File: config.mk
export PLATFORM = asap7
export DESIGN_NAME = count_timer_ctrl
export DESIGN_NICKNAME = d
export VERILOG_FILES = /design/src/rtl/count_ctrl_pkg.sv /design/src/rtl/count_core.sv /design/src/rtl/count_timer_ctrl.sv
export SDC_FILE = /design/constraint.sdc
export NUM_CORES = 1
export LEC_CHECK = 0
export ABC_CLOCK_PERIOD_IN_PS = 400
export BUFFER_PORTS_ARGS = -buffer_cell BUFx2_ASAP7_75t_R
export CAP_MARGIN = 40
export CELL_PAD_IN_SITES_DETAIL_PLACEMENT = 0
export CELL_PAD_IN_SITES_GLOBAL_PLACEMENT = 1
export CORE_MARGIN = 1
export CORE_UTILIZATION = 39
export CORNER = WC
export CTS_CLUSTER_DIAMETER = 20
export DETAILED_ROUTE_END_ITERATION = 16
export GPL_TIMING_DRIVEN = 1
export PLACE_DENSITY = 0.85
export SLEW_MARGIN = 40
export SYNTH_ARGS = -nofsm -noshare
export SYNTH_HDL_FRONTEND = slang
export SYNTH_SLANG_ARGS = --single-unit
File: constraint.sdc
# times in ps, capacitances in fF
create_clock -name clk -period 400 [get_ports clk]
set_clock_uncertainty 10 [all_clocks]
set_input_delay 0 -clock clk [delete_from_list [all_inputs] [get_ports clk]]
set_output_delay 0 -clock clk [all_outputs]
set_load 10 [all_outputs]
File: src/rtl/count_ctrl_pkg.sv
// Shared types and constants for the count timer controller and its counter core.
package count_ctrl_pkg;

    localparam int WIDTH_DEF = 4;

    localparam logic MODE_ONESHOT  = 1'b0;
    localparam logic MODE_PERIODIC = 1'b1;

    typedef enum logic [1:0] {
        IDLE  = 2'd0,
        RUN   = 2'd1,
        PAUSE = 2'd2
    } state_t;

endpackage

File: src/rtl/count_core.sv
// WIDTH-bit up-counter that wraps to zero after reaching the terminal value.
module count_core #(
    parameter int WIDTH = 4
) (
    input  logic             clk,
    input  logic             reset,
    input  logic             clear,
    input  logic             enable,
    input  logic [WIDTH-1:0] term,
    output logic [WIDTH-1:0] cnt,
    output logic             at_term
);

    assign at_term = (cnt == term);

    // Count up while enabled, folding back to zero on the terminal value.
    always_ff @(posedge clk) begin
        if (reset || clear) begin
            cnt <= '0;
        end else if (enable) begin
            cnt <= at_term ? '0 : cnt + WIDTH'(1);
        end
    end

endmodule

File: src/rtl/count_timer_ctrl.sv
// Programmable timer controller: sequences count_core through 0..period-1,
// with one-shot / periodic modes, pause, abort, and completion reporting.
module count_timer_ctrl
    import count_ctrl_pkg::*;
#(
    parameter int WIDTH = WIDTH_DEF
) (
    input  logic             clk,
    input  logic             reset,
    input  logic             start,
    input  logic             stop,
    input  logic             pause,
    input  logic             mode,
    input  logic [WIDTH-1:0] period,
    output logic [WIDTH-1:0] cnt,
    output logic             busy,
    output logic             done,
    output logic             err,
    output logic [WIDTH-1:0] wraps
);

    state_t           state, state_n;
    logic [WIDTH-1:0] period_q;
    logic             mode_q;
    logic [WIDTH-1:0] term;
    logic             at_term;
    logic             stop_hit, start_ok, start_bad;
    logic             cnt_en, term_evt, core_clr;

    // Terminal count is one below the latched period; unused while idle.
    assign term = period_q - WIDTH'(1);
    assign busy = (state != IDLE);

    count_core #(.WIDTH(WIDTH)) u_core (
        .clk     (clk),
        .reset   (reset),
        .clear   (core_clr),
        .enable  (cnt_en),
        .term    (term),
        .cnt     (cnt),
        .at_term (at_term)
    );

    // State register.
    always_ff @(posedge clk) begin
        if (reset) state <= IDLE;
        else       state <= state_n;
    end

    // Command decode and next state; stop outranks start, pause outranks counting.
    always_comb begin
        stop_hit  = stop && (state != IDLE);
        start_ok  = (state == IDLE) && start && !stop && (period != '0);
        start_bad = (state == IDLE) && start && !stop && (period == '0);
        cnt_en    = (state != IDLE) && !stop && !pause;
        term_evt  = cnt_en && at_term;
        core_clr  = stop_hit || start_ok;
        state_n   = state;
        if (stop_hit) begin
            state_n = IDLE;
        end else begin
            unique case (state)
                IDLE:       if (start_ok) state_n = RUN;
                RUN, PAUSE: begin
                    if (pause)                                 state_n = PAUSE;
                    else if (at_term && mode_q == MODE_ONESHOT) state_n = IDLE;
                    else                                       state_n = RUN;
                end
                default:    state_n = IDLE;
            endcase
        end
    end

    // Latch the run configuration at an accepted start.
    always_ff @(posedge clk) begin
        if (reset) begin
            period_q <= '0;
            mode_q   <= MODE_ONESHOT;
        end else if (start_ok) begin
            period_q <= period;
            mode_q   <= mode;
        end
    end

    // Completion / rejection pulses and the saturating completed-period count.
    always_ff @(posedge clk) begin
        if (reset) begin
            done  <= 1'b0;
            err   <= 1'b0;
            wraps <= '0;
        end else begin
            done <= term_evt;
            err  <= start_bad;
            if (start_ok)                      wraps <= '0;
            else if (term_evt && wraps != '1) wraps <= wraps + WIDTH'(1);
        end
    end

endmodule

* After elaboration in Yosys (flattened, before gate mapping) *
Cells that the tools add are included.

cells by class
  add/sub/neg operators = 3
  equal/unequal tests = 5
  muxes and demuxes = 5
  bitwise logic cells = 1
  reductions and logical operators = 21

operator list
  kind                                                  number
  logical AND 1 bit                                     10
  adder 4 x 1 -> 4 bit (second input constant)          2
  OR reduction 2 bit                                    3
  equality test 4 bit                                   1
  logical NOT 4 bit                                     1
  2-to-1 mux 2 bit                                      2
  2-to-1 mux 4 bit                                      1
  inequality test 4 bit (second input constant)         1
  one-hot mux 2 bit (2 select lines)                    1
  nonzero test 4 bit                                    1
  subtractor 4 x 1 -> 4 bit (second input constant)     1
  equality test 2 x 1 -> 1 bit (second input constant)  1
  equality test 2 bit (second input constant)           1
  logical NOT 1 bit                                     2
  logical NOT 2 bit                                     1
  logical OR 1 bit                                      2
  inequality test 2 bit (second input constant)         1
  nonzero test 2 bit                                    1
  2-to-1 mux 1 bit                                      1
  inverter 1 bit                                        1

word-level totals
  register bits after elaboration = 17
  logic and storage cells = 42

* Depth between registers and ports, before layout *
Gate-level depths: netlist of run 1.

  depth after elaboration = 6
  gate-level depth with buffers = 7

* By module *
From an unflattened synthesis of run 1, not the netlist that was laid out.

unflattened totals
  cell total of the unflattened synthesis = 100
  area total of the unflattened synthesis = 13.107 µm²

by module, submodules not included
  module            instances  cells an instance  area each (µm²)
  count_timer_ctrl  1          69                 9.112
  count_core        1          31                 3.995

* Worst setup path after synthesis of run 1 *
OpenSTA, ideal clock, no wires.

  kind = register to register
  start point = reg u_core.cnt[0]
  end point = reg wraps[1]
  setup time = 26.8 ps
  data arrival time = 373.7 ps
  required time = 363.2 ps
  setup slack = -10.5 ps
  cell stages (with the launch flop) = 8
  cell sequence = DFFHQNx1 -> INVx3 -> NOR3x1 -> OA211x2 -> BUFx6f -> NAND2x2 -> OA211x2 -> BUFx6f

on the way
  longest elaborated chain between the ends = 3

RTL lines
  what                    RTL line                text
  start, declared         count_core.sv:10        output logic [WIDTH-1:0] cnt,
  start signal, assigned  count_core.sv:21        cnt <= at_term ? '0 : cnt + WIDTH'(1);
  equality test 4 bit     count_core.sv:14        assign at_term = (cnt == term);
  logical AND 1 bit       count_timer_ctrl.sv:56  term_evt = cnt_en && at_term;
  logical AND 1 bit       count_timer_ctrl.sv:95  else if (term_evt && wraps != '1) wraps <= wraps + WIDTH'(1);
  end signal, assigned    count_timer_ctrl.sv:95
  end, declared           count_timer_ctrl.sv:19  output logic [WIDTH-1:0] wraps

No other way between the ends.
A chain may end at the register's enable or synchronous reset.

* Final worst setup path of run 1 *
  start point = reg period_q[1]
  end point = reg wraps[2]

on the way
  longest elaborated chain between the ends = 4

RTL lines
  what                       RTL line                text
  start, declared            count_timer_ctrl.sv:23  logic [WIDTH-1:0] period_q;
  start signal, assigned     count_timer_ctrl.sv:80  period_q <= period;
  subtractor 4 x 1 -> 4 bit  count_timer_ctrl.sv:31  assign term = period_q - WIDTH'(1);
  equality test 4 bit        count_core.sv:14
  logical AND 1 bit          count_timer_ctrl.sv:56
  logical AND 1 bit          count_timer_ctrl.sv:95

No other way between the ends.

==> flow_metrics.tcl, run 1 <==
set metrics [dict create \
    worstHoldPathType "in2reg" \
    ys_ff_latch 17 \
    holdWs_ps 3.437 \
    antenna_cells 0 \
    hp-start "period[0]" \
    path_cells "XOR2x1, AND3x1, OA211x2, BUFx2, NAND3x1, AOI211x1" \
    gp_congestion 0.4735 \
    synthCells 104 \
    crit_type "reg2reg" \
    drcViolationCount 0 \
    clock_path_buffers 2 \
    io_buffers 20 \
    hpwlAfterDp_um 192.7 \
    num_vias 1052 \
    ys_warn_count 1 \
    r2r_cells 6 \
    syn_to_final_growth_pct 31.07 \
    ant_nets 0 \
    max_freq_mhz 2608 \
    tightest_slew_ps 115.0 \
    grt.total_usage 0.05779 \
    status "completed" \
    crit_required_ps 433 \
    htree_levels 1 \
    crit_slowest_cell "DFFHQNx1" \
    chipHeight_um 7.978 \
    numCtsBuffers 3 \
    arrival_ps 417 \
    synth_top_area_frac 0.3556 \
    path_clk_slew_ps 45 \
    cts.sinks 17 \
    rsz0062_at_grt "false" \
    powerDensity_nw_per_um2 4080 \
    boundaryPins 21 \
    cts_resized 0 \
    final-seq-area_sq_um 4.957 \
    syn_avg_cell_area_sq_um 0.1340 \
    drt-initial-drc-count 18 \
    worstSetupEndpointType "flip-flop" \
    placed_area_sq_um 16.24 \
    clock_latency_ps 65 \
    cts_tree "built" \
    synth_area_leader_cell "DFFHQNx1" \
    worstPathMaxFanout 5 \
    yosys-top-cells-area "DFFHQNx1 (36%), XNOR2x1 (5.0%), INVx1 (4.7%), AND3x1 (3.8%), AOI211x1 (3.8%)" \
    peakVddDrop_v 0.001440 \
    leakage_nw 237.4 \
    wirelength_um 265 \
    dieArea_sq_um 63.65 \
    min_period_ps 383.4 \
    drt-vias-per-instance 5.479 \
    drive_gt1_frac 0.4800 \
    grt_overflow 0 \
    finalHoldViolCount 0 \
    synthesis.area_sq_um 13.94 \
    design_area_sq_um 18.27 \
    wl_per_cell_um 1.380 \
    drtPass1Iterations 2 \
    grt_pass1_wl_um 448 \
    nFillCells 187 \
    max_stage_delay_ps 110 \
    drv_slew 0 \
    syn_nets 114 \
    layout.nets 161 \
    finalCritPeriodShare 0.9585 \
    setup_violations 0 \
    fin_setup_tns_ps 0 \
    r2r_slack_ps 17 \
    grt_pass1_vias 1082 \
    num_rows 21 \
    core_area_sq_um 33.68 \
    die_w_um 7.978 \
    r2r-end "wraps[2]$_SDFFE_PP0P_" \
    clockRootBuffer "BUFx2" \
    synth_cell_types 31 \
    grt_max_degree 10 \
    ys_seq_area_frac 0.3556 \
    start_kind "flip-flop" \
    max-cap-violations 0 \
    reg2reg_from "period_q[1]$_SDFFE_PP0P_" \
    min_to "period_q[0]$_SDFFE_PP0P_" \
    worstHoldPathCells 5 \
    maxSlewHeadroom 0.6408 \
    start_util 0.4138 \
    multi_input_comb_area_sq_um 7.567 \
]
-- metal layers --
metal  wire [um]  GRT usage  up-vias
M2           105     0.1213      561
M3           129     0.1145       44
M7             0          0        -
M4            16    0.02391       14
M1             -          -      433
M6             0          0        0
M5            13    0.02443        0
-- placed cells by master (no fill, tap or decap), types with 3 or more instances in the layout --
| master | n |
|---|---|
| AND4x1 | 4 |
| DFFHQNx1 | 17 |
| NOR2x1 | 6 |
| AO22x1 | 3 |
| AND3x1 | 6 |
| BUFx2 | 50 |
| AND2x2 | 4 |
| NAND2x1 | 4 |
| OA21x2 | 5 |
| AOI211x1 | 3 |
| XNOR2x1 | 4 |
| OR3x1 | 3 |
| INVx1 | 15 |
| OA211x2 | 4 |
-- worst max-delay path: cells and delay by family (launching register included) --
family          cells  cell delay [ps]
simple gates        2               66
compound gates      2               85
flops               1              110
xor+xnor            1               51
buf+inv             1               39
-- worst max-delay path by stage --
| stage | startpoint | to | slack (ps) | cells after the start |
|---|---|---|---|---|
| after floorplan | u_core.cnt[0]$_SDFFE_PP0P_ | wraps[1]$_SDFFE_PP0P_ | -8 | 7 |
| after global placement | period_q[1]$_SDFFE_PP0P_ | wraps[3]$_SDFFE_PP0P_ | 15 | 5 |
| after detailed placement | period_q[1]$_SDFFE_PP0P_ | u_core.cnt[2]$_SDFFE_PP0P_ | 7 | 5 |
| after CTS | period_q[1]$_SDFFE_PP0P_ | u_core.cnt[2]$_SDFFE_PP0P_ | 1 | 5 |
| after global routing | period_q[1]$_SDFFE_PP0P_ | u_core.cnt[2]$_SDFFE_PP0P_ | 3 | 5 |
| final | period_q[1]$_SDFFE_PP0P_ | wraps[2]$_SDFFE_PP0P_ | 17 | 6 |
-- state kept, by name, summed over array words and instances, names as in the netlist --
register	count
period_q	4
u_core.cnt	4
wraps	4
state	2
done	1
err	1
mode_q	1
-- final cells by class --
type	instances	area share
well taps	42	0.06704
repair buffers	47	0.1883
clock buffers	4	0.01596
inverters	17	0.04310
flip-flops and latches	17	0.2713
multi-input cells	65	0.4142
-- synth_stat cells (all sizes together) --
cell type,n
AOI21,2
AND2,4
NOR3,2
OR3,3
AO31,1
NAND3,1
OA21,5
OR2,1
OAI21,2
XOR2,3
NOR2,7
AOI211,3
INV,17
OR4,2
OA211,3
XNOR2,4
DFFHQN,17
AND3,6
AND4,4
NAND2,5
BUF,6
AO22,3
AO21,2
AND5,1
-- timing repair --
item	CTS	global route
hold buffers	20	0
hold endpoints to repair	15	0
setup buffers	0	2
endpoints found under the setup margin	0	4
-- where the power goes --
| group | leakage, nW | total (mW) | switching (mW) | internal, mW |
|---|---|---|---|---|
| Sequential | 43.5 | 0.0412 | 0.000689 | 0.0404 |
| Combinational | 190 | 0.0135 | 0.00669 | 0.00664 |
| Clock | 3.77 | 0.0198 | 0.0119 | 0.00792 |
-- cells by family after synthesis --
kind of cell | synth area share
simple gates | 0.2584
buf+inv | 0.1098
compound gates | 0.1904
flops | 0.3556
xor+xnor | 0.08577
-- stage by stage --
stage | std cells | setup slack [ps] | utilization | total power, mW
2_1_floorplan | 104 | -7.716 | - | 0.05157
3_3_place_gp | 165 | 15.03 | 0.4823 | 0.05359
3_5_place_dp | 165 | 7.475 | 0.4823 | 0.05371
4_1_cts | 189 | 1.431 | 0.5342 | 0.07471
5_1_grt | 192 | 3.464 | 0.5424 | 0.07699
6_report | 192 | 16.59 | 0.5424 | 0.07453
Note: power is estimated with default switching activity, not from simulation.
==> run 2, diff against run 1 <==
CORE_ASPECT_RATIO = 1.75   (was unset)
SLEW_MARGIN = 10   (was 40)
==> run 2 against run 1 <==
  * Clock power hardly changed
  * Design area rose by 2.6%
  * Sequential cell count unchanged
  * Final cell count grew 7.8%
  * Global-route usage shrank 0.74 points
  * Hold slack worse by 0.29 ps
  * Clock-buffer cell count unchanged
==> flow_metrics.tcl, run 2 (same netlist as run 1, synthesis figures left out) <==
set metrics [dict create \
    status "completed" \
    arrival_ps 414 \
    min_period_ps 379.0 \
    start_kind "flip-flop" \
    htree_levels 1 \
    place_ws_ps 11.19 \
    crit_required_ps 435 \
    cts.sinks 17 \
    drcViolationCount 0 \
    num_rows 28 \
    p_int_mw 0.05510 \
    top_regs "period_q: 4 flops, u_core.cnt: 4 flops, wraps: 4 flops" \
    leakage_nw 236.8 \
    cts_resized 0 \
    use_m3 0.1080 \
    comb_power_share 0.183 \
    gp_congestion 0.4871 \
    grt_use_m2 0.09306 \
    tightest_slew_ps 117.5 \
    drtPass1Iterations 3 \
    fin_setup_tns_ps 0 \
    crit_end "u_core.cnt[2]$_SDFFE_PP0P_" \
    cts_tree "built" \
    clock_latency_ps 65 \
    start_util 0.4113 \
    layout.nets 162 \
    maxSlewHeadroom 0.6327 \
    syn_to_final_growth_pct 34.42 \
    die_w_um 6.519 \
    drt-vias-per-instance 4.870 \
    antenna_cells 0 \
    wl_m3_um 141 \
    routed-wl-m4_um 15 \
    finalHoldViolCount 0 \
    reg2reg_from "period_q[1]$_SDFFE_PP0P_" \
    power_switching_mw 0.01943 \
    chipHeight_um 9.908 \
    max-cap-violations 0 \
    wl_per_cell_um 1.261 \
    clock_path_buffers 2 \
    drive_gt1_frac 0.4834 \
    worstSetupEndpointType "flip-flop" \
    grt.total_usage 0.05040 \
    layout_common_cells "BUFx2 (52), DFFHQNx1 (17), INVx1 (15)" \
    ant_nets 0 \
    crit_type "reg2reg" \
    num_vias 1008 \
    grt_use_m4 0.01445 \
    p_clk_frac 0.266 \
    wirelength_um 261 \
    mostFrequentLayoutCell "BUFx2" \
    r2r-end "u_core.cnt[2]$_SDFFE_PP0P_" \
    core_area_sq_um 33.88 \
    hpwlAfterDp_um 191.2 \
    r2r_slack_ps 21 \
    grt_pass1_wl_um 413 \
    grt_overflow 0 \
    setup_violations 0 \
    seqPwrFrac 0.550 \
    numCtsBuffers 3 \
    r2r_cells 5 \
    path_clk_slew_ps 45 \
    io_buffers 20 \
    boundaryPins 21 \
    grt_max_degree 10 \
    drt-initial-drc-count 20 \
    worstHoldPathType "in2reg" \
    worstPathMaxFanout 5 \
    peakVddDrop_v 0.001707 \
    grt_pass1_vias 991 \
    fin_ws_ps 20.98 \
    worstHoldPathCells 5 \
    finalCritPeriodShare 0.9475 \
    busiest_layer "M3" \
    crit_start "period_q[1]$_SDFFE_PP0P_" \
    powerDensity_nw_per_um2 3990 \
    rsz0062_at_grt "false" \
    drt-m2-wl_um 90 \
    max_freq_mhz 2638 \
    swShare 0.2598 \
    clockRootBuffer "BUFx2" \
    drv_slew 0 \
    dieArea_sq_um 64.59 \
]
-- run 2: cell types whose count changed in the layout (fill, tap and decap cells not counted), sizes merged --
cell | previous run | this run
BUF | 51 | 52
-- run 2: per-stage QoR --
step / util / power [mW] / std cells / area [sq um] / hold slack (ps)
detailed placement: 0.4935 / 0.05376 / 180 / 16.72 / 24.23
finish: 0.5529 / 0.07476 / 207 / 18.74 / 3.146
global route: 0.5529 / 0.07678 / 207 / 18.74 / 2.131
global placement: 0.4935 / 0.05370 / 180 / 16.72 / 23.94
CTS: 0.5430 / 0.07446 / 203 / 18.40 / 3.231
floorplan: - / 0.05157 / 104 / 13.94 / -7.143
-- run 2: per-layer routing --
| metal | up-vias | share of wire |
|---|---|---|
| M4 | 15 | 0.057 |
| M1 | 436 | - |
| M3 | 35 | 0.54 |
| M6 | 0 | 0 |
| M7 | - | 0 |
| M2 | 522 | 0.34 |
| M5 | 0 | 0.054 |
-- run 2: how the worst min path moves through the flow --
stage / start / end / slack (ps)
after floorplan: pause / state[1]$_SDFFE_PP0P_ / -7
after global placement: pause / state[1]$_SDFFE_PP0P_ / 24
after detailed placement: pause / state[1]$_SDFFE_PP0P_ / 24
after CTS: period[0] / period_q[0]$_SDFFE_PP0P_ / 3
after global routing: period[0] / period_q[0]$_SDFFE_PP0P_ / 2
final: period[0] / period_q[0]$_SDFFE_PP0P_ / 3
-- run 2: power by group through the flow --
stage | sequential [mW] | clock, mW | combinational [mW]
floorplan | 0.0430 | 0 | 0.00858
global placement | 0.0429 | 0 | 0.0108
detailed placement | 0.0429 | 0 | 0.0109
CTS | 0.0412 | 0.0201 | 0.0132
global route | 0.0412 | 0.0212 | 0.0144
finish | 0.0412 | 0.0199 | 0.0137
-- run 2: critical path: stages, from the launching register on --
cell	delay, ps
DFFHQNx1	108
XOR2x1	50
NOR3x1	35
OA211x2	71
NAND2x2	33
AND4x1	50
-- run 2: what timing repair did --
action,4_1_cts,5_1_grt
endpoints found under the hold margin,15,0
setup buffers,0,3
endpoints found under the setup margin,0,4
hold buffers,19,0
-- run 2: cell type report --
type                    count  area [sq um]
fillers                   189         15.15
multi-input cells          65         7.567
flip-flops and latches     17         4.957
repair buffers             48         3.499
well taps                  56         1.633
inverters                  17        0.7873
clock buffers               4        0.2916
==> run 3, diff against run 2 <==
PLACE_DENSITY = 0.82   (was 0.85)
==> run 3 against run 2 <==
  * Setup slack worse by 12 ps
  * Hold slack got worse by 0.72 ps
  * Sequential share of layout area is 0.35 points higher
  * Combinational power down 3%
  * Non-clock buffer count decreased by 2
  * Power decreased by 0.57%
  * Routed wire length decreased by 4.2%
  * Register-to-register slack worse by 12 ps
  * Critical path depth stayed put
  * Die area unchanged
==> flow_metrics.tcl, run 3 (same netlist as run 1, synthesis figures left out) <==
set metrics [dict create \
    status "completed" \
    peakVddDrop_v 0.001204 \
    drcViolationCount 0 \
    drive_gt1_frac 0.4730 \
    clock_latency_ps 65 \
    wirelength_um 250 \
    crit_end "wraps[3]$_SDFFE_PP0P_" \
    r2r_slack_ps 9 \
    critPathTopFamily "flip-flops" \
    worstSetupEndpointType "flip-flop" \
    path_clk_slew_ps 46 \
    core_area_sq_um 33.88 \
    syn_to_final_growth_pct 32.64 \
    fin_ws_ps 8.735 \
    boundaryPins 21 \
    chipHeight_um 9.908 \
    grt_max_degree 10 \
    grt_overflow 0 \
    arrival_ps 428 \
    tightest_slew_ps 113.9 \
    numCtsBuffers 3 \
    die_w_um 6.519 \
    crit_start "period_q[1]$_SDFFE_PP0P_" \
    cp.depth 5 \
    finalHoldViolCount 0 \
    fin_util 0.5456 \
    wl_per_cell_um 1.225 \
    drtPass1Iterations 2 \
    num_rows 28 \
    crit_required_ps 437 \
    path_buf_inv 0 \
    start_util 0.4113 \
    crit_type "reg2reg" \
    drt-initial-drc-count 24 \
    grt_pass1_vias 1039 \
    min_period_ps 391.3 \
    drt-vias-per-instance 4.887 \
    worstPathMaxFanout 9 \
    cts.sinks 17 \
    mostFrequentLayoutCell "BUFx2" \
    r2r_cells 5 \
    layout.nets 159 \
    grt.total_usage 0.05054 \
    crit_slowest_cell "DFFHQNx1" \
    rsz0062_at_grt "true" \
    grt_pass1_wl_um 417 \
    antenna_cells 0 \
    clockRootBuffer "BUFx2" \
    cts_tree "built" \
    num_vias 997 \
    powerDensity_nw_per_um2 4021 \
    clock_path_buffers 2 \
    finalCritPeriodShare 0.9782 \
    top_regs "period_q: 4 flops, u_core.cnt: 4 flops, wraps: 4 flops" \
    reg2reg_from "period_q[1]$_SDFFE_PP0P_" \
    gp_congestion 0.4871 \
    start_kind "flip-flop" \
    r2r-end "wraps[3]$_SDFFE_PP0P_" \
    path_cells "XOR2x1, AND3x1, OA211x2, AND4x1, OA21x2" \
    max_freq_mhz 2556 \
    hpwlAfterDp_um 201.1 \
    setup_violations 0 \
    io_buffers 20 \
    leakage_nw 231.5 \
    drv_slew 0 \
    max_stage_delay_ps 109 \
    ant_nets 0 \
    layout_common_cells "BUFx2 (49), DFFHQNx1 (17), INVx1 (15)" \
    maxSlewHeadroom 0.6441 \
    worstHoldPathType "in2reg" \
    place_ws_ps 8.962 \
    max-cap-violations 0 \
    htree_levels 1 \
    dieArea_sq_um 64.59 \
]
[run 3: worst reg2reg max path: cells and delay by family, from the launching register on]
| family | cells | stage delay [ps] |
|---|---|---|
| AND/OR/NAND/NOR | 2 | 100 |
| XOR/XNOR | 1 | 50 |
| flip-flops | 1 | 109 |
| AO/OA/AOI/OAI | 2 | 105 |
[run 3: timing repair]
action / CTS / global route
hold endpoints to repair: 15 / 0
hold buffers: 18 / 0
endpoints found under the setup margin: 0 / 3
gates resized for setup: 0 / 0
setup buffers: 0 / 3
[run 3: stage by stage]
stage          power, mW  std cells  area, sq um  hold WS [ps]  setup TNS, ps
2_1_floorplan    0.05157        104        13.94        -7.143         -7.716
3_3_place_gp     0.05366        179        16.65         24.12              0
3_5_place_dp     0.05379        179        16.65         24.52              0
4_1_cts          0.07455        201        18.25        0.2410              0
5_1_grt          0.07633        204        18.49         2.088         -2.244
6_report         0.07434        204        18.49         2.429              0
[run 3: power by group]
group	switching (mW)	internal, mW	total (mW)
logic	0.00647	0.00664	0.0133
registers	0.000683	0.0404	0.0412
clock network	0.0120	0.00792	0.0199
[run 3: worst min-delay path by stage]
stage | start | to | slack, ps | depth (start not counted)
final | mode | mode_q$_SDFFE_PP0P_ | 2 | 5
after global routing | mode | mode_q$_SDFFE_PP0P_ | 2 | 5
after CTS | mode | mode_q$_SDFFE_PP0P_ | 0.2 | 5
after detailed placement | pause | state[1]$_SDFFE_PP0P_ | 25 | 2
after global placement | pause | state[1]$_SDFFE_PP0P_ | 24 | 2
after floorplan | pause | state[1]$_SDFFE_PP0P_ | -7 | 1
[run 3: routing by layer]
layer / wire [um] / part of all wire / track usage / vias to the layer above
M3: 134 / 0.54 / 0.1108 / 40
M6: 0 / 0 / 0 / 0
M2: 86 / 0.34 / 0.09210 / 516
M1: - / - / - / 427
M7: 0 / 0 / 0 / -
M5: 13 / 0.052 / 0.02567 / 0
M4: 15 / 0.060 / 0.01510 / 14
[run 3: layout make-up]
cell class | instances | area (sq um)
sequential | 17 | 4.957
multi-input combinational | 64 | 7.450
timing repair buffer | 46 | 3.368
inverter | 17 | 0.7873
tap | 56 | 1.633
clock buffer | 4 | 0.2916
fill | 193 | 15.40
